$ cat config.mk
export PLATFORM = ihp-sg13g2
export DESIGN_NAME = updi_prog_sequencer
export DESIGN_NICKNAME = d
export VERILOG_FILES = /design/src/rtl/updi_prog_sequencer.sv
export SDC_FILE = /design/constraint.sdc
export NUM_CORES = 1
export LEC_CHECK = 0
export BUFFER_PORTS_ARGS = -buffer_cell sg13g2_buf_2
export CORE_MARGIN = 20
export CORE_UTILIZATION = 55
export CTS_CLUSTER_SIZE = 4
export DETAILED_ROUTE_END_ITERATION = 7
export PLACE_DENSITY = 0.8
export SKIP_LAST_GASP = 1
export SLEW_MARGIN = 20
export SYNTH_ARGS = -nofsm -noshare
export SYNTH_HDL_FRONTEND = slang
export SYNTH_SLANG_ARGS = --single-unit
$ cat constraint.sdc
create_clock -name clk -period 2.6 [get_ports clk]
set_input_delay 0.26 -clock clk [delete_from_list [all_inputs] [get_ports clk]]
set_output_delay 0.26 -clock clk [all_outputs]
set_load 0.01 [all_outputs]
$ cat src/rtl/updi_prog_sequencer.sv
// Top-level UPDI programming sequencer: break, unlock, ID check, block programming.
// Define UPDI_PROG_SEQ_VERIFY_EN to add a read-back verify pass after every block write.
module updi_prog_sequencer #(
    parameter int          ADDR_BITS          = 16,
    parameter int          LEN_BITS           = 7,
    parameter int          MAX_RETRIES        = 3,
    parameter int          TIMEOUT_CLK        = 200000,
    parameter int          POLL_LIMIT         = 64,
    parameter logic [23:0] EXPECTED_DEVICE_ID = 24'h000000
) (
    input  logic                 clk,
    input  logic                 rst,
    input  logic                 start,
    output logic                 busy,
    output logic                 done,
    output logic                 error,
    output logic [2:0]           error_code,
    output logic                 break_start,
    input  logic                 break_busy,
    output logic                 cmd_valid,
    output logic [3:0]           cmd_op,
    output logic [ADDR_BITS-1:0] cmd_addr,
    output logic [LEN_BITS-1:0]  cmd_len,
    input  logic                 cmd_ready,
    input  logic                 cmd_done,
    input  logic                 cmd_ack_error,
    input  logic [7:0]           rsp_data,
    input  logic                 rsp_valid,
    output logic                 blk_start,
    input  logic                 blk_ready,
    input  logic                 blk_last,
    input  logic [ADDR_BITS-1:0] blk_addr,
    input  logic [LEN_BITS-1:0]  blk_len,
    output logic [LEN_BITS-1:0]  blk_idx,
    input  logic [7:0]           blk_byte
);
    localparam int TW = $clog2(TIMEOUT_CLK + 1);
    localparam int RW = $clog2(MAX_RETRIES + 2);
    localparam int PW = $clog2(POLL_LIMIT + 1);

    typedef enum logic [4:0] {
        S_IDLE, S_BREAK, S_BREAK_WAIT, S_STATUS,
        S_ERASE_KEY, S_ERASE_RST, S_ERASE_REL, S_ERASE_POLL,
        S_NVM_KEY, S_NVM_RST, S_NVM_REL, S_NVM_POLL,
        S_ID, S_FETCH, S_FETCH_WAIT, S_WRITE, S_VERIFY,
        S_FIN_RST, S_FIN_REL, S_DONE, S_ERROR
    } state_t;

    state_t                state_reg;
    logic                  wait_reg;
    logic [TW-1:0]         timer_reg;
    logic [RW-1:0]         retry_reg;
    logic [PW-1:0]         poll_reg;
    logic [7:0]            status_reg;
    logic [23:0]           id_reg;
    logic                  mismatch_reg;
    logic                  busy_reg, done_reg, error_reg, break_reg, valid_reg, blk_start_reg;
    logic [2:0]            code_reg;
    logic [3:0]            op_reg;
    logic [ADDR_BITS-1:0]  addr_reg;
    logic [LEN_BITS-1:0]   len_reg, idx_reg;

    logic                  is_cmd, cmd_ok, cmd_nak, cmd_tmo, bad_now;
    logic [3:0]            state_op;
    logic [7:0]            last_byte;
    logic [23:0]           id_now;
    logic [2:0]            fail_code;

    assign busy        = busy_reg;
    assign done        = done_reg;
    assign error       = error_reg;
    assign error_code  = code_reg;
    assign break_start = break_reg;
    assign cmd_valid   = valid_reg;
    assign cmd_op      = op_reg;
    assign cmd_addr    = addr_reg;
    assign cmd_len     = len_reg;
    assign blk_start   = blk_start_reg;
    assign blk_idx     = idx_reg;

    // A response byte arriving together with cmd_done must still count.
    assign last_byte = rsp_valid ? rsp_data : status_reg;
    assign id_now    = rsp_valid ? {id_reg[15:0], rsp_data} : id_reg;
    assign bad_now   = rsp_valid && (rsp_data != blk_byte);
    assign cmd_ok    = wait_reg && cmd_done && !cmd_ack_error;
    assign cmd_nak   = wait_reg && cmd_done && cmd_ack_error;
    assign cmd_tmo   = wait_reg && !cmd_done && (timer_reg == TW'(TIMEOUT_CLK - 1));

    always_comb begin
        is_cmd   = 1'b1;
        state_op = 4'd0;
        case (state_reg)
            S_STATUS:                       state_op = 4'd0;
            S_ERASE_POLL, S_NVM_POLL:       state_op = 4'd1;
            S_ERASE_KEY:                    state_op = 4'd2;
            S_NVM_KEY:                      state_op = 4'd3;
            S_ERASE_RST, S_NVM_RST, S_FIN_RST: state_op = 4'd4;
            S_ERASE_REL, S_NVM_REL, S_FIN_REL: state_op = 4'd5;
            S_ID:                           state_op = 4'd6;
            S_WRITE:                        state_op = 4'd7;
            S_VERIFY:                       state_op = 4'd8;
            default:                        is_cmd = 1'b0;
        endcase
    end

    always_comb begin
        fail_code = 3'd0;
        if (is_cmd && (cmd_nak || cmd_tmo) && (retry_reg == RW'(MAX_RETRIES))) begin
            fail_code = cmd_nak ? 3'd2 : 3'd3;
        end else if (is_cmd && cmd_ok) begin
            case (state_reg)
                S_STATUS:     if (last_byte == 8'h00) fail_code = 3'd1;
                S_ERASE_POLL: if (last_byte[0] && (poll_reg == PW'(POLL_LIMIT - 1))) fail_code = 3'd4;
                S_NVM_POLL:   if (!last_byte[3] && (poll_reg == PW'(POLL_LIMIT - 1))) fail_code = 3'd5;
                S_ID:         if ((EXPECTED_DEVICE_ID != 24'd0) && (id_now != EXPECTED_DEVICE_ID)) fail_code = 3'd7;
                S_VERIFY:     if (mismatch_reg || bad_now) fail_code = 3'd6;
                default:      fail_code = 3'd0;
            endcase
        end
    end

    always_ff @(posedge clk or posedge rst) begin
        if (rst) begin
            state_reg <= S_IDLE;    wait_reg <= 1'b0;     timer_reg <= '0;
            retry_reg <= '0;        poll_reg <= '0;       status_reg <= '0;
            id_reg <= '0;           mismatch_reg <= 1'b0; busy_reg <= 1'b0;
            done_reg <= 1'b0;       error_reg <= 1'b0;    break_reg <= 1'b0;
            valid_reg <= 1'b0;      blk_start_reg <= 1'b0; code_reg <= '0;
            op_reg <= '0;           addr_reg <= '0;       len_reg <= '0;
            idx_reg <= '0;
        end else begin
            done_reg      <= 1'b0;
            break_reg     <= 1'b0;
            blk_start_reg <= 1'b0;
            if (fail_code != 3'd0) begin
                state_reg <= S_ERROR;
                error_reg <= 1'b1;
                code_reg  <= fail_code;
                busy_reg  <= 1'b0;
                valid_reg <= 1'b0;
                wait_reg  <= 1'b0;
            end else if (is_cmd) begin
                if (!wait_reg) begin
                    if (!valid_reg) begin
                        valid_reg <= 1'b1;
                        op_reg    <= state_op;
                    end else if (cmd_ready) begin
                        valid_reg <= 1'b0;
                        wait_reg  <= 1'b1;
                        timer_reg <= '0;
                    end
                end else begin
                    timer_reg <= timer_reg + TW'(1);
                    if (rsp_valid) begin
                        case (state_reg)
                            S_STATUS, S_ERASE_POLL, S_NVM_POLL: status_reg <= rsp_data;
                            S_ID:     id_reg <= id_now;
                            S_WRITE:  idx_reg <= idx_reg + LEN_BITS'(1);
                            S_VERIFY: begin
                                idx_reg <= idx_reg + LEN_BITS'(1);
                                if (bad_now) mismatch_reg <= 1'b1;
                            end
                            default: ;
                        endcase
                    end
                    if (cmd_nak || cmd_tmo) begin
                        // Same op_reg is re-presented immediately.
                        wait_reg  <= 1'b0;
                        valid_reg <= 1'b1;
                        retry_reg <= retry_reg + RW'(1);
                    end else if (cmd_ok) begin
                        wait_reg  <= 1'b0;
                        retry_reg <= '0;
                        case (state_reg)
                            S_STATUS:    state_reg <= S_ERASE_KEY;
                            S_ERASE_KEY: state_reg <= S_ERASE_RST;
                            S_ERASE_RST: state_reg <= S_ERASE_REL;
                            S_ERASE_REL: begin state_reg <= S_ERASE_POLL; poll_reg <= '0; end
                            S_ERASE_POLL:
                                if (!last_byte[0]) state_reg <= S_NVM_KEY;
                                else begin poll_reg <= poll_reg + PW'(1); valid_reg <= 1'b1; end
                            S_NVM_KEY:   state_reg <= S_NVM_RST;
                            S_NVM_RST:   state_reg <= S_NVM_REL;
                            S_NVM_REL:   begin state_reg <= S_NVM_POLL; poll_reg <= '0; end
                            S_NVM_POLL:
                                if (last_byte[3]) state_reg <= S_ID;
                                else begin poll_reg <= poll_reg + PW'(1); valid_reg <= 1'b1; end
                            S_ID:        state_reg <= S_FETCH;
`ifdef UPDI_PROG_SEQ_VERIFY_EN
                            S_WRITE:     begin state_reg <= S_VERIFY; idx_reg <= '0; mismatch_reg <= 1'b0; end
`else
                            S_WRITE:     state_reg <= S_FETCH;
`endif
                            S_VERIFY:    state_reg <= S_FETCH;
                            S_FIN_RST:   state_reg <= S_FIN_REL;
                            S_FIN_REL:   begin state_reg <= S_DONE; done_reg <= 1'b1; busy_reg <= 1'b0; end
                            default:     state_reg <= S_ERROR;
                        endcase
                    end
                end
            end else begin
                case (state_reg)
                    S_IDLE, S_DONE, S_ERROR:
                        if (start) begin
                            state_reg <= S_BREAK;
                            busy_reg  <= 1'b1;
                            error_reg <= 1'b0;
                            code_reg  <= '0;
                            break_reg <= 1'b1;
                            retry_reg <= '0;
                        end else if (state_reg == S_DONE) begin
                            state_reg <= S_IDLE;
                        end
                    // The break block raises break_busy the cycle after the pulse.
                    S_BREAK:      state_reg <= S_BREAK_WAIT;
                    S_BREAK_WAIT: if (!break_busy) state_reg <= S_STATUS;
                    S_FETCH: begin
                        blk_start_reg <= 1'b1;
                        state_reg     <= S_FETCH_WAIT;
                    end
                    S_FETCH_WAIT:
                        if (blk_ready) begin
                            if (blk_last) state_reg <= S_FIN_RST;
                            else if (blk_len == '0) state_reg <= S_FETCH;
                            else begin
                                addr_reg  <= blk_addr;
                                len_reg   <= blk_len;
                                idx_reg   <= '0;
                                state_reg <= S_WRITE;
                            end
                        end
                    default: state_reg <= S_IDLE;
                endcase
            end
        end
    end
endmodule

$ cat ihp-sg13g2_excerpts/config.mk
# Excerpt of ihp-sg13g2/config.mk
# A value set with ?= is a default, which the design's own settings replace.
export DONT_USE_CELLS += \
sg13g2_lgcp_1 \
sg13g2_sighold \
sg13g2_slgcp_1 \
sg13g2_dfrbp_2
export IO_PLACER_V ?= Metal2
export IO_PLACER_H ?= Metal3
export MIN_ROUTING_LAYER    ?= Metal2
export MAX_ROUTING_LAYER    ?= Metal5
$ cat ihp-sg13g2_excerpts/tech.lef
# Excerpt of ihp-sg13g2/lef/sg13g2_tech.lef
LAYER Metal2
  TYPE ROUTING ;
  DIRECTION VERTICAL ;
  PITCH 0.48 ;
  WIDTH 0.20 ;
END Metal2
LAYER Metal3
  TYPE ROUTING ;
  DIRECTION HORIZONTAL ;
  PITCH 0.42 ;
  WIDTH 0.20 ;
END Metal3
LAYER Metal4
  TYPE ROUTING ;
  DIRECTION VERTICAL ;
  PITCH 0.48 ;
  WIDTH 0.20 ;
END Metal4
LAYER Metal5
  TYPE ROUTING ;
  DIRECTION HORIZONTAL ;
  PITCH 0.42 ;
  WIDTH 0.20 ;
END Metal5
# Excerpt of ihp-sg13g2/lef/sg13g2_stdcell.lef
SITE CoreSite
  CLASS CORE ;
  SIZE 0.48 BY 3.78 ;
END CoreSite
$ cat ihp-sg13g2_excerpts/setRC.tcl
# Excerpt of ihp-sg13g2/setRC.tcl
# Resistance in kohm and capacitance in pF, per um of wire. Final timing uses extracted values instead.
set_layer_rc -layer Metal2 -resistance 2.53519E-03 -capacitance 1.69121E-04
set_layer_rc -layer Metal3 -resistance 1.54329E-03 -capacitance 1.82832E-04
set_layer_rc -layer Metal4 -resistance 6.31424E-04 -capacitance 1.66454E-04
set_layer_rc -layer Metal5 -resistance 6.84051E-04 -capacitance 8.57431E-05
set_wire_rc -signal -resistance 2.07259E-03 -capacitance 1.73072E-04
set_wire_rc -clock -resistance 2.48603E-03 -capacitance 1.44812E-04
$ cat ihp-sg13g2_excerpts/cells.lib
/* An excerpt, not the whole library; the values are those that the flow read. Cells: for some kinds
   of gate, the type with the most instances after synthesis (run 1). It also covers part of the
   worst setup path after synthesis (run 1). Delay tables are given for some arcs of that path. Of
   an arc's conditions, only those that set its delay on the path are kept. Everything else is left
   out. */
/* ihp-sg13g2/lib/sg13g2_stdcell_typ_1p20V_25C.lib */
library (sg13g2_stdcell_typ_1p20V_25C) {
  delay_model : table_lookup;
  capacitive_load_unit (1,pf);
  leakage_power_unit : "1pW";
  time_unit : "1ns";
  voltage_unit : "1V";
  input_threshold_pct_fall : 50;
  input_threshold_pct_rise : 50;
  nom_temperature : 25;
  nom_voltage : 1.2;
  output_threshold_pct_fall : 50;
  output_threshold_pct_rise : 50;
  slew_lower_threshold_pct_fall : 20;
  slew_lower_threshold_pct_rise : 20;
  slew_upper_threshold_pct_fall : 80;
  slew_upper_threshold_pct_rise : 80;
  operating_conditions (sg13g2_stdcell_typ_1p20V_25C) {
    process : 1;
    temperature : 25;
    voltage : 1.2;
  }
  lu_table_template (TIMING_DELAY_7x7ds1) {
    variable_1 : input_net_transition;
    variable_2 : total_output_net_capacitance;
  }
  cell (sg13g2_a21oi_1) {
    area : 9.072;
    cell_leakage_power : 114.477;
    pin (Y) {
      direction : "output";
      function : "!((A1*A2)+B1)";
    }
    pin (A1) {
      direction : "input";
      capacitance : 0.00301392;
    }
    pin (A2) {
      direction : "input";
      capacitance : 0.00304949;
    }
    pin (B1) {
      direction : "input";
      capacitance : 0.00287829;
    }
  }
  cell (sg13g2_dfrbpq_1) {
    area : 48.9888;
    cell_leakage_power : 510.516;
    pin (Q) {
      direction : "output";
      function : "IQ";
    }
    pin (CLK) {
      direction : "input";
      capacitance : 0.00276968;
    }
    pin (D) {
      direction : "input";
      capacitance : 0.00141962;
    }
    pin (RESET_B) {
      direction : "input";
      capacitance : 0.00508666;
    }
    ff (IQ,IQN) {
      clear : "RESET_B'";
      clocked_on : "CLK";
      next_state : "D";
    }
  }
  cell (sg13g2_mux2_1) {
    area : 18.144;
    cell_leakage_power : 246.339;
    pin (X) {
      direction : "output";
      function : "(!S*A0)+(S*A1)";
      timing () {
        related_pin : "S";
        timing_sense : negative_unate;
        timing_type : combinational;
        when : "(A0 * !A1)";
        cell_rise (TIMING_DELAY_7x7ds1) {
          index_1 ("0.0186, 0.0966, 0.174, 0.3294, 0.6408, 1.263, 2.5074");
          index_2 ("0.001, 0.0234, 0.039, 0.0648, 0.108, 0.18, 0.3");
          values ( \
            "0.115562, 0.184804, 0.228487, 0.300162, 0.420002, 0.619189, 0.950864", \
            "0.148863, 0.218209, 0.261906, 0.333675, 0.453421, 0.652689, 0.984593", \
            "0.169573, 0.238893, 0.282511, 0.354227, 0.473924, 0.673092, 1.00505", \
            "0.198968, 0.268352, 0.312032, 0.383808, 0.503451, 0.702602, 1.03451", \
            "0.239616, 0.309238, 0.352924, 0.424786, 0.544443, 0.743686, 1.07545", \
            "0.291374, 0.361519, 0.405289, 0.477068, 0.596893, 0.796155, 1.12786", \
            "0.354329, 0.426147, 0.46997, 0.541779, 0.661602, 0.861093, 1.19323" \
          );
        }
      }
    }
    pin (A0) {
      direction : "input";
      capacitance : 0.00278055;
    }
    pin (A1) {
      direction : "input";
      capacitance : 0.00288461;
    }
    pin (S) {
      direction : "input";
      capacitance : 0.00505031;
    }
  }
  cell (sg13g2_nand4_1) {
    area : 10.8864;
    pin (Y) {
      direction : "output";
      function : "!(A*B*C*D)";
      timing () {
        related_pin : "C";
        timing_sense : negative_unate;
        timing_type : combinational;
        cell_fall (TIMING_DELAY_7x7ds1) {
          index_1 ("0.0186, 0.0966, 0.174, 0.3294, 0.6408, 1.263, 2.5074");
          index_2 ("0.001, 0.0234, 0.039, 0.0648, 0.108, 0.18, 0.3");
          values ( \
            "0.0791897, 0.257114, 0.379621, 0.581898, 0.920276, 1.48483, 2.42468", \
            "0.10484, 0.287102, 0.410026, 0.612881, 0.951772, 1.51633, 2.45636", \
            "0.122763, 0.31317, 0.436788, 0.639716, 0.978718, 1.5433, 2.48382", \
            "0.149237, 0.359991, 0.487556, 0.692292, 1.03187, 1.59691, 2.53813", \
            "0.184844, 0.43981, 0.57861, 0.793643, 1.13878, 1.70466, 2.64554", \
            "0.231357, 0.56474, 0.728882, 0.968928, 1.3381, 1.91894, 2.86522", \
            "0.305536, 0.750595, 0.96008, 1.24848, 1.67121, 2.30329, 3.28792" \
          );
        }
      }
    }
    pin (A) {
      direction : "input";
      capacitance : 0.00287103;
    }
    pin (B) {
      direction : "input";
      capacitance : 0.00301034;
    }
    pin (C) {
      direction : "input";
      capacitance : 0.00302907;
    }
    pin (D) {
      direction : "input";
      capacitance : 0.00299934;
    }
  }
  cell (sg13g2_or2_1) {
    area : 9.072;
    pin (X) {
      direction : "output";
      function : "(A+B)";
      timing () {
        related_pin : "B";
        timing_sense : positive_unate;
        timing_type : combinational;
        cell_fall (TIMING_DELAY_7x7ds1) {
          index_1 ("0.0186, 0.0966, 0.174, 0.3294, 0.6408, 1.263, 2.5074");
          index_2 ("0.001, 0.0234, 0.039, 0.0648, 0.108, 0.18, 0.3");
          values ( \
            "0.0860163, 0.150795, 0.186651, 0.244755, 0.340859, 0.500857, 0.767174", \
            "0.117977, 0.183621, 0.219802, 0.277703, 0.373874, 0.533891, 0.800031", \
            "0.140645, 0.207804, 0.244218, 0.302437, 0.398807, 0.558768, 0.825166", \
            "0.173712, 0.24389, 0.280525, 0.338969, 0.435678, 0.595908, 0.862273", \
            "0.219241, 0.296161, 0.333912, 0.39195, 0.488291, 0.648049, 0.914875", \
            "0.278542, 0.368128, 0.406942, 0.465618, 0.561354, 0.720658, 0.987016", \
            "0.355177, 0.464747, 0.507278, 0.568846, 0.667107, 0.827075, 1.09223" \
          );
        }
      }
    }
    pin (A) {
      direction : "input";
      capacitance : 0.00246875;
    }
    pin (B) {
      direction : "input";
      capacitance : 0.00229712;
    }
  }
}
Cells and area after synthesis (run 1), for the excerpt's cell types
{ "synth_cells_by_type": {"columns": ["cell_type", "count", "total_area_um2"], "rows": [
  ["dfrbpq_1", 86, 4213.0],
  ["mux2_1", 46, 834.6],
  ["a21oi_1", 42, 381.0],
  ["nand4_1", 12, 130.6],
  ["or2_1", 7, 63.5],
  ["types not in the excerpt (28)", 343, 3267.5],
  ["all cells", 536, 8890.3]
]} }

Cell delays on the worst setup path before layout (run 1)
OpenSTA, ideal clock, no wires.
{ "synth_path_start": {"path_kind": "input -> register", "port_arrival_ns": 0.2600} }
{ "synth_path_arcs": {"columns": ["cell_type", "pins", "edge_in_out", "input_transition_ns", "fanout", "output_load_pF", "cell_delay_ns"], "rows": [
  ["buf_2", "A->X", "rise->rise", 0.0000, 7, 0.0253, 0.0842],
  ["mux2_1", "S->X", "rise->fall", 0.0618, 1, 0.0022, 0.1608],
  ["or2_1", "B->X", "fall->fall", 0.0333, 3, 0.0089, 0.1149],
  ["nand4_1", "D->Y", "fall->rise", 0.0453, 1, 0.0031, 0.0521],
  ["nand3_1", "C->Y", "rise->fall", 0.0421, 5, 0.0137, 0.1424],
  ["a221oi_1", "B2->Y", "fall->rise", 0.1375, 1, 0.0027, 0.1626],
  ["buf_2", "A->X", "rise->rise", 0.1108, 3, 0.0145, 0.1191],
  ["nand4_1", "C->Y", "rise->fall", 0.0446, 1, 0.0036, 0.1081],
  ["buf_4", "A->X", "fall->fall", 0.0915, 8, 0.0400, 0.1249],
  ["mux2_1", "S->X", "fall->rise", 0.0466, 1, 0.0014, 0.1288]
]} }
{ "synth_capture": {"arrival_ns": 1.4578, "t_required_ns": 2.4820, "slack_ns": 1.0242} }

==> reports/qor.txt, run 1 <==
Die area - 0.0279 mm^2
Min-Delay Path Class - input port to register
Final Hold Vio Count - 0
Most common cell in the netlist - dfrbpq_1
Max-fanout violation count - 1
Drt pass-1 iters - 4
Largest family of logic cells by synthesized area - simple AND/OR/NAND/NOR gates
Failing checks - fanout limit
Dpl hpwl - 13.8 mm
Max Cap Viol - 0
Multi-input logic area - 0.00415 mm^2
Mapped cell area - 0.00889 mm^2
Drt first-iter violations - 299
Placer's final routability congestion estimate - 0.577
Area leader, netlist - dfrbpq_1
Power per cell area - 503 mW/mm^2
CTS buffer count - 17
Least-Margin Pin Slew - 0.393 ns
Top FF cell, synth - dfrbpq_1
IO Pins - 92
WP data arrival - 2.28 ns
CP startpoint kind - register
Final Critical Period - 2.07 ns
CTS Sinks - 86
Multiplexer area fraction after synthesis - 0.0939
Worst skew pair latency - 0.33 ns
Fill cell total of the finished layout - 744
Routed len/inst - 26.3 um
N_diodes - 0
Final cell count without fillers - 661
Synth area leaders - dfrbpq_1 (47%), mux2_1 (9.4%), a21oi_1 (4.3%)
Nets - 702
Post-synthesis xor/xnor area fraction - 0.0180
Crit share post-route - 0.797
Hold buffer count at CTS - 0
Max VDD drop - 13400 uV
Max-slew violations - 0
Warnings from Yosys - 1
Largest net degree at the start of global routing - 17
CTS tree - done
Endpoints failing setup - 0
Setup TNS - 0 ns
Yosys reg bits - 86
Overall Power - 5080 uW
Drt drc - 0
Clock Path Buffers - 2
WP data required - 2.81 ns
Total gr overflow - 0
Simple-Gate Fraction of Synth Area - 0.227
Via count - 4348
Skew final - 0.00307 ns
Sequential area share after synthesis - 0.474
Core region area - 0.0153 mm^2
Fraction of layout cells with a size suffix above 1 - 0.171
Vias in the first global route - 4424
Net count after synthesis - 585
Worst rel slew slack - 0.843
CP endpoint kind - register
Die Wd - 167 um
ANT nets after route - 0
Resize count post-CTS - 0
First-pass GRT wire length - 27.9 mm
Crit path kind - register to register
H-tree depth - 4
Tapcell Cnt - 0
Via-to-Cell Ratio - 6.58
Synth top area share - 0.474
Port buffer count - 91
Leakage power - 0.386 uW
Maximum clock rate - 483 MHz
Syn Inst Count - 536
Clock transition at path regs - 0.04 ns
CTS Root Cell - buf_4
Initial core utilization - 0.580
Compound-Gate Fraction of Synth Area - 0.128
Unique masters post-synth - 33
Commonest cells in the netlist - dfrbpq_1 (86), mux2_1 (46), a21oi_1 (42), o21ai_1 (37), nor2_1 (34)
Die Span Y - 167 um
Crit path max fanout - 8
Routed WL - 17.4 mm
Flip-flop count of the largest register after layout - 18
Placed insts - 634
Initial antenna violation count - 0
Status - complete, but fails checks
Site Rows - 32
RSZ-0062 raised after global routing - false
Total track usage - 0.0841
Register area - 0.00421 mm^2
Area Overhead vs Synth - 13.7%
Syn Area/Cell - 16.6 um^2
Post-CTS setup buffer count - 0
Final hold slack - 0.119 ns
## cells by family after synthesis
| kind of cell | after synthesis |
|---|---|
| xor gates and xnor gates | 11 |
| DFF | 86 |
| and+or+nand+nor | 215 |
| muxes | 46 |
| AOI/OAI and AO/OA | 112 |
| buffers and inverters | 66 |
## path summary, 6_finish.rpt
check                                            endpoint  slack (ns)  cells past startpoint                startpoint
worst max-delay path             timer_reg[8]$_DFFE_PP0P_        0.53                     12  state_reg[3]$_DFFE_PP0P_
worst min-delay path             cmd_addr[13]$_DFFE_PP0P_        0.12                      2              blk_addr[13]
worst max register to register   timer_reg[8]$_DFFE_PP0P_        0.53                     12  state_reg[3]$_DFFE_PP0P_
worst min register to register   retry_reg[2]$_DFFE_PP0P_        0.28                      2  retry_reg[2]$_DFFE_PP0P_
max in group asynchronous       status_reg[2]$_DFFE_PP0P_        1.61                      5                       rst
min in group asynchronous        cmd_addr[10]$_DFFE_PP0P_        0.21                      2                       rst
## report_power, final
| part | total (uW) | switching [uW] | internal (uW) |
|---|---|---|---|
| Sequential | 2650 | 212 | 2440 |
| Clock | 828 | 352 | 476 |
| Combinational | 1600 | 873 | 726 |
| Total | 5080 | 1440 | 3640 |
## final cells by class
cell class,instances,area share
sequential,86,0.417
inverter,29,0.0156
multi-input combinational,384,0.410
timing repair buffer,135,0.113
clock buffer,17,0.0388
clock inverter,10,0.00538
## routing by layer
layer | wire [um] | GRT usage | up-vias | share of wire
Metal3 | 8480 | 0.143 | 150 | 0.49
Metal4 | 805 | 0.00144 | 2 | 0.046
Metal5 | 5 | 0 | - | 0.00029
Metal2 | 8090 | 0.198 | 1999 | 0.47
Metal1 | - | - | 2197 | -
## cells in the final DEF, fill, tap and decap left out, drive strengths merged
cell type,instances
and4,4
nor2b,6
o21ai,37
a22oi,7
or3,3
a221oi,5
a21o,20
a21oi,43
mux2,46
xnor2,3
nand3,32
nand3b,8
nand4,12
buf,152
and2,23
inv,39
nand2b,17
or4,4
and3,6
nor4,17
nor2,35
nor3,15
or2,7
xor2,8
dfrbpq,86
nand2,26
## per-stage QoR
stage	worst slack, ns	util	instance area (um^2)
after global routing	0.334	0.660	10100
final	0.529	0.660	10100
after global placement	0.611	0.630	9660
after CTS	0.559	0.660	10100
after detailed placement	0.505	0.630	9660
after floorplan	0.644	-	8890
## worst max-delay path, cell delays in order (launching register included)
cell and delay [ns]:
dfrbpq_1 0.25, buf_2 0.16, nand2b_2 0.14, a21oi_1 0.10, nor3_1 0.12, buf_1 0.18
nor2_1 0.07, a221oi_1 0.25, buf_1 0.20, buf_1 0.12, buf_1 0.16, nand3_1 0.12
a21oi_1 0.09
Note: power is estimated with default switching activity, not from simulation.
==> run 2: changes to the inputs <==
- CORE_UTILIZATION: 55 -> 51
- PLACE_DENSITY: 0.8 -> 0.78
- clock period: 2.6 -> 1.7 ns (I/O delays scaled with it)
==> run 2 against run 1 <==
- the run still ends with fanout limit unresolved
- sequential power increased by 53%
- utilization down 2.9 points
- first-iteration DRC count fell by 9.4%
- highest routed layer is now Metal4
- critical endpoint is now state_reg[1]$_DFFE_PP0P_
- clock skew is 0.0030 ns higher
==> reports/qor.txt, run 2 (synthesis gave the netlist of run 1 again) <==
Status - complete, but fails checks
Failing checks - fanout limit
Power per cell area - 750 mW/mm^2 (+49%)
CTS tree - done
Total gr overflow - 0 (unchanged)
Largest net degree at the start of global routing - 17 (unchanged)
Most common cell after layout, fill and taps aside - buf_2
Endpoints failing setup - 0 (unchanged)
Least-Margin Pin Slew - 0.322 ns (-0.0710 ns)
N_diodes - 0 (unchanged)
WP data arrival - 1.86 ns (-0.42 ns)
Die area - 0.0296 mm^2 (+5.9%)
Most frequent cells in the layout - buf_2 (101), dfrbpq_1 (83), buf_1 (76), mux2_1 (46), a21oi_1 (41)
Worst-case reg-to-reg path depth - 10 (-2)
Placed insts - 668 (+5.4%)
Min-Delay Path Class - input port to register
H-tree depth - 4 (unchanged)
End of the worst register-to-register path - state_reg[1]$_DFFE_PP0P_
CP bufs+invs - 3 (-2)
Drt pass-1 iters - 4 (unchanged)
Worst reg2reg path startpoint - state_reg[2]$_DFFE_PP0P_
Dpl hpwl - 15.0 mm (+8.3%)
First-pass GRT wire length - 29.2 mm (+4.8%)
Leakage power - 0.455 uW (+18%)
Worst skew pair latency - 0.33 ns (about the same)
RSZ-0062 raised after global routing - true
CTS buffer count - 17 (unchanged)
Drt first-iter violations - 271 (-9.4%)
Tapcell Cnt - 0 (unchanged)
Die Wd - 172 um (+2.9%)
Overall Power - 8000 uW (+57%)
Fraction of layout cells with a size suffix above 1 - 0.198 (+0.0274)
Placer's final routability congestion estimate - 0.526 (-8.8%)
Max-fanout violation count - 1 (unchanged)
Hold Path Depth - 2 (unchanged)
Core region area - 0.0169 mm^2 (+10%)
Initial core utilization - 0.526 (-0.0540)
CP startpoint kind - register
Crit path largest cell delay - 0.22 ns (-0.03 ns)
Max VDD drop - 11300 uV (-15%)
CTS Root Cell - buf_4
CP endpoint - state_reg[1]$_DFFE_PP0P_
Max-slew violations - 0 (unchanged)
Routed WL - 18.9 mm (+9.0%)
Drt drc - 0 (unchanged)
CP Depth - 10 (-2)
Area Overhead vs Synth - 19.9%
WP data required - 1.91 ns (-0.90 ns)
Vias in the first global route - 4568 (+3.3%)
R2R Setup Slk - 0.05 ns (-0.48 ns)
Final Hold Vio Count - 0 (unchanged)
Initial antenna violation count - 0 (unchanged)
Skew final - 0.00607 ns (+0.00300 ns)
Clock Path Buffers - 2 (unchanged)
Via count - 4532 (+4.2%)
Total track usage - 0.0857 (+0.00162)
Routed len/inst - 26.6 um (+1.3%)
Worst rel slew slack - 0.872 (+0.0283)
Crit path max fanout - 7 (-1)
Final cell count without fillers - 711 (+7.6%)
IO Pins - 92 (unchanged)
Flip-flop count of the largest register after layout - 18 (unchanged)
Worst Setup SP - state_reg[2]$_DFFE_PP0P_
Site Rows - 34 (+6.3%)
Via-to-Cell Ratio - 6.37 (-3.1%)
Max Cap Viol - 0 (unchanged)
Cell family with most CP delay - simple AND/OR/NAND/NOR gates
CTS Sinks - 86 (unchanged)
Clock transition at path regs - 0.04 ns (about the same)
Port buffer count - 91 (unchanged)
Critical Path Slowest Stage Cell - dfrbpq_2
CP endpoint kind - register
Maximum clock rate - 605 MHz (+25%)
ANT nets after route - 0 (unchanged)
Cell chain of the critical path - nand2b_2 > buf_2 > nor4_2 > nand2_1 > nand3_1 > a221oi_1 > buf_2 > buf_2 > a21oi_2 > mux2_1
Crit share post-route - 0.972 (+0.175)
Die Span Y - 172 um (+2.9%)
Crit path kind - register to register
Final Critical Period - 1.65 ns (-0.419 ns)
Nets - 752 (+7.1%)
Crit-path most repeated cell - buf_2
-- run 2: report_power, final --
group	internal, uW	total [uW]	switching [uW]
Sequential	3740	4060	319
Combinational	1230	2680	1450
Clock	727	1260	531
Total	5700	8000	2300
-- run 2: how the worst min path moves through the flow --
stage | slack (ns) | startpoint | to
finish | 0.03 | blk_addr[9] | cmd_addr[9]$_DFFE_PP0P_
global route | 0.006 | blk_len[0] | cmd_len[0]$_DFFE_PP0P_
CTS | 0.01 | blk_addr[14] | cmd_addr[14]$_DFFE_PP0P_
detailed placement | 0.26 | retry_reg[2]$_DFFE_PP0P_ | retry_reg[2]$_DFFE_PP0P_
global placement | 0.26 | retry_reg[2]$_DFFE_PP0P_ | retry_reg[2]$_DFFE_PP0P_
floorplan | 0.25 | retry_reg[2]$_DFFE_PP0P_ | retry_reg[2]$_DFFE_PP0P_
-- run 2: through the flow --
step	worst slack (ns)	TNS, ns	util	hold WS (ns)	cell area [um^2]
5_1_grt	-0.0577	-0.690	0.631	0.00609	10700
6_report	0.0476	0	0.631	0.0307	10700
4_1_cts	0.0111	0	0.618	0.0136	10400
3_5_place_dp	-0.0295	-0.0319	0.591	0.265	10000
3_3_place_gp	0.0426	0	0.591	0.262	10000
2_1_floorplan	0.207	0	-	0.249	8890
-- run 2: timing repair --
action	in CTS	in global routing
setup endpoints to repair	9	40
setup buffers	0	14
pin swaps	0	13
hold buffers	0	2
hold endpoints to repair	0	2
resized for setup	1	17
-- run 2: worst register-to-register path, stage delays in order (launching register included) --
cell	delay, ns
dfrbpq_2	0.22
nand2b_2	0.13
buf_2	0.11
nor4_2	0.21
nand2_1	0.11
nand3_1	0.08
a221oi_1	0.10
buf_2	0.13
buf_2	0.12
a21oi_2	0.14
mux2_1	0.19
-- run 2: cell type report --
class | instances | area (um^2)
fillers | 857 | 6240
flip-flops and latches | 86 | 4220
multi-input cells | 384 | 4200
clock buffers | 17 | 392
inverters | 29 | 160
repair buffers | 185 | 1630
clock inverters | 10 | 54.4
-- run 2: layer usage --
layer   up-vias  track usage  wire length [um]
Metal1     2300            -                 -
Metal2     2075        0.208              9320
Metal3      157        0.141              8930
Metal4        0      0.00156               698
Metal5        -            0                 0
==> run 3: changes to the inputs <==
- ABC_AREA: default -> 1
==> run 3 against run 2 <==
- the run ends with fanout limit, setup timing unresolved
- synthesized cell count is 2.8% higher
- global-route usage is 0.62 points lower
- sequential share of layout area is 1.1 points higher
- utilization is 1.6 points higher
- non-clock buffer count is 11 lower
- clock skew is 0.0023 ns higher
- hold slack worse by 0.0078 ns
- wire length is 9.3% lower
- combinational power is 19% lower
- design area is 2.6% lower
- clock-buffer cell count stayed put
- largest cell class unchanged
- highest routed layer unchanged
==> reports/qor.txt, run 3 <==
N_diodes - 0 (unchanged)
CTS Sinks - 86 (unchanged)
Synth area leaders - dfrbpq_1 (49%), nand2_1 (8.8%), mux2_1 (5.5%)
Vias in the first global route - 4124 (-9.7%)
Metal3 routed WL - 6.81 mm (-24%)
Syn Area/Cell - 15.4 um^2 (-6.9%)
CP startpoint kind - register
Switch share - 0.279 (-0.00852)
Maximum clock rate - 586 MHz (-3.2%)
Most common cell after layout, fill and taps aside - buf_2
Warnings from Yosys - 1 (unchanged)
Syn Inst Count - 551 (+2.8%)
Routed length on Metal2 - 9.31 mm (-0.14%)
Top FF cell, synth - dfrbpq_1
DR WL Metal4 - 1.07 mm (+53%)
Multi-input logic area - 0.00374 mm^2 (-11%)
IO Pins - 92 (unchanged)
Tapcell Cnt - 0 (unchanged)
Die Span Y - 169 um (-1.7%)
CTS tree - done
Crit-path most repeated cell - nand2_2
Via-to-Cell Ratio - 5.85 (-8.3%)
Final Critical Period - 1.71 ns (+0.0553 ns)
Fraction of layout cells with a size suffix above 1 - 0.271 (+0.0732)
Placer's final routability congestion estimate - 0.547 (+3.9%)
Total track usage - 0.0795 (-0.00622)
R2R Setup Slk - -0.008 ns (-0.06 ns)
Top routing layer in use - Metal4
Max-slew violations - 0 (unchanged)
Crit path max fanout - 7 (unchanged)
Net count after synthesis - 600 (+2.6%)
Min-Delay Path Class - input port to register
Area Overhead vs Synth - 22.0%
CTS buffer count - 17 (unchanged)
WP data arrival - 1.92 ns (+0.06 ns)
Crit path largest cell delay - 0.23 ns (about the same)
Most common cell in the netlist - nand2_1
First-pass GRT wire length - 26.1 mm (-11%)
Leakage power - 0.418 uW (-8.2%)
Nets - 774 (+2.9%)
Core region area - 0.0160 mm^2 (-5.1%)
Site Rows - 33 (-2.9%)
Crit share post-route - 1.00 (+0.0326)
Drt first-iter violations - 212 (-22%)
Max-fanout violation count - 1 (unchanged)
Max Cap Viol - 0 (unchanged)
H-tree depth - 4 (unchanged)
Fill cell total of the finished layout - 826 (-3.6%)
Clock Path Buffers - 2 (unchanged)
Max VDD drop - 25100 uV (+120%)
Drt drc - 0 (unchanged)
ANT nets after route - 0 (unchanged)
Setup TNS - -0.0126 ns (-0.0126 ns)
Int Pwr - 5200 uW (-8.8%)
Routed len/inst - 23.4 um (-12%)
CP bufs+invs - 2 (-1)
Worst skew pair latency - 0.34 ns (about the same)
Reg power frac - 0.525 (+0.017)
Synth top area share - 0.495 (+0.0211)
Via count - 4286 (-5.4%)
Endpoints failing setup - 2 (+2)
Worst rel slew slack - 0.855 (-0.0168)
Dpl hpwl - 13.3 mm (-11%)
Largest net degree at the start of global routing - 17 (unchanged)
RSZ-0062 raised after global routing - true
CTS Root Cell - buf_4
Failing checks - fanout limit, setup timing
Comb power frac - 0.300 (-0.035)
Critical Path Slowest Stage Cell - dfrbpq_2
Power per cell area - 694 mW/mm^2 (-7.5%)
Mapped cell area - 0.00851 mm^2 (-4.3%)
Die Wd - 169 um (-1.7%)
Final Hold Vio Count - 0 (unchanged)
Cell family with most CP delay - simple AND/OR/NAND/NOR gates
Post-layout util - 0.647 (+0.0164)
Die area - 0.0286 mm^2 (-3.3%)
Initial core utilization - 0.530 (+0.00444)
Clk pwr share - 0.175 (+0.018)
Cell chain of the critical path - nor2_2 > nor2_2 > nand2_2 > nor2b_2 > nand2_2 > nand3_1 > nand2_2 > nor2_2 > buf_2 > nand2_2 > buf_8 > nor2b_2 > nand2_2 > a22oi_1
CP endpoint kind - register
Unique masters post-synth - 32 (-3.0%)
Least-Margin Pin Slew - 0.364 ns (+0.0422 ns)
Fin area - 0.0104 mm^2 (-2.6%)
WP data required - 1.91 ns (about the same)
Flip-flop count of the largest register after layout - 18 (unchanged)
Skew final - 0.00840 ns (+0.00233 ns)
Total gr overflow - 0 (unchanged)
Area leader, netlist - dfrbpq_1
Area after DPL - 0.00943 mm^2 (-5.6%)
Final Worst Setup Slack - -0.00777 ns (-0.0553 ns)
NetSw - 2010 uW (-13%)
Commonest cells in the netlist - nand2_1 (103), dfrbpq_1 (86), inv_1 (61), nor2_1 (48), nand3_1 (46)
Sequential area share after synthesis - 0.495 (+0.0211)
Clock transition at path regs - 0.04 ns (about the same)
Drt pass-1 iters - 4 (unchanged)
Routed WL - 17.2 mm (-9.3%)
Yosys reg bits - 86 (unchanged)
Status - complete, but fails checks
Most frequent cells in the layout - buf_2 (103), nand2_1 (87), dfrbpq_1 (81), inv_1 (69), buf_1 (62)
Port buffer count - 91 (unchanged)
Crit path kind - register to register
Register area - 0.00422 mm^2 (about the same)
Initial antenna violation count - 0 (unchanged)
run 3: changes by cell type after synthesis, moves of 15 or more:
cell,change
nand2_1,+77
nand2_2,+15
inv_1,+32
and2_1,-21
mux2_1,-20
a21o_1,-18
a21oi_1,-27
run 3: cell type report:
| cell class | count | area share |
|---|---|---|
| clock buffer | 17 | 0.0377 |
| timing repair buffer | 174 | 0.153 |
| multi-input combinational | 379 | 0.360 |
| sequential | 86 | 0.407 |
| inverter | 67 | 0.0379 |
| clock inverter | 10 | 0.00524 |
run 3: tightest hold or removal path: cells and delay by family:
family                 cells  cell delay, ns
buffers and inverters      2            0.10
AO/OA/AOI/OAI              1            0.05
run 3: path summary, 6_finish.rpt:
kind                                          startpoint                   endpoint  cells past startpoint
worst min-delay path                         rsp_data[1]  status_reg[1]$_DFFE_PP0P_                      3
worst min register to register   poll_reg[3]$_DFFE_PP0P_    poll_reg[3]$_DFFE_PP0P_                      2
min in group asynchronous                            rst    cmd_addr[9]$_DFFE_PP0P_                      2
worst max register to register  state_reg[2]$_DFFE_PP0P_   timer_reg[5]$_DFFE_PP0P_                     14
max in group asynchronous                            rst     blk_idx[3]$_DFFE_PP0P_                      4
worst max-delay path            state_reg[2]$_DFFE_PP0P_   timer_reg[5]$_DFFE_PP0P_                     14
run 3: power groups by stage:
stage | clock network (uW) | logic [uW] | registers (uW)
2_1_floorplan | 0 | 1380 | 3780
3_3_place_gp | 0 | 1840 | 3790
3_5_place_dp | 0 | 1880 | 3820
4_1_cts | 1280 | 1960 | 3800
5_1_grt | 1360 | 2390 | 3830
6_report | 1260 | 2160 | 3780
run 3: timing repair:
action / 4_1_cts / 5_1_grt
pin swaps: 4 / 22
hold buffers: 0 / 1
resized for setup: 6 / 42
endpoints found under the hold margin: 0 / 1
setup buffers: 9 / 25
endpoints found under the setup margin: 33 / 51
run 3: per-layer routing:
layer / track usage / vias up
Metal5: 0 / -
Metal4: 0.00288 / 0
Metal3: 0.113 / 175
Metal2: 0.215 / 1902
Metal1: - / 2209
run 3: cells by family after synthesis:
logic type,count (synthesis),synth area share
xor gates and xnor gates,16,0.0273
and+or+nand+nor,272,0.272
buffers and inverters,86,0.0795
DFF,86,0.495
AOI/OAI and AO/OA,65,0.0712
muxes,26,0.0554
run 3: metrics by stage:
stage / hold WS (ns) / setup slack, ns / power [uW] / std cells
after global placement: 0.272 / 0.0279 / 5620 / 671
after CTS: 0.00697 / 0.00892 / 7040 / 707
after detailed placement: 0.283 / -0.0556 / 5700 / 671
final: 0.0230 / -0.00777 / 7200 / 733
after global routing: 0.000542 / -0.133 / 7590 / 733
after floorplan: 0.262 / 0.152 / 5160 / 551
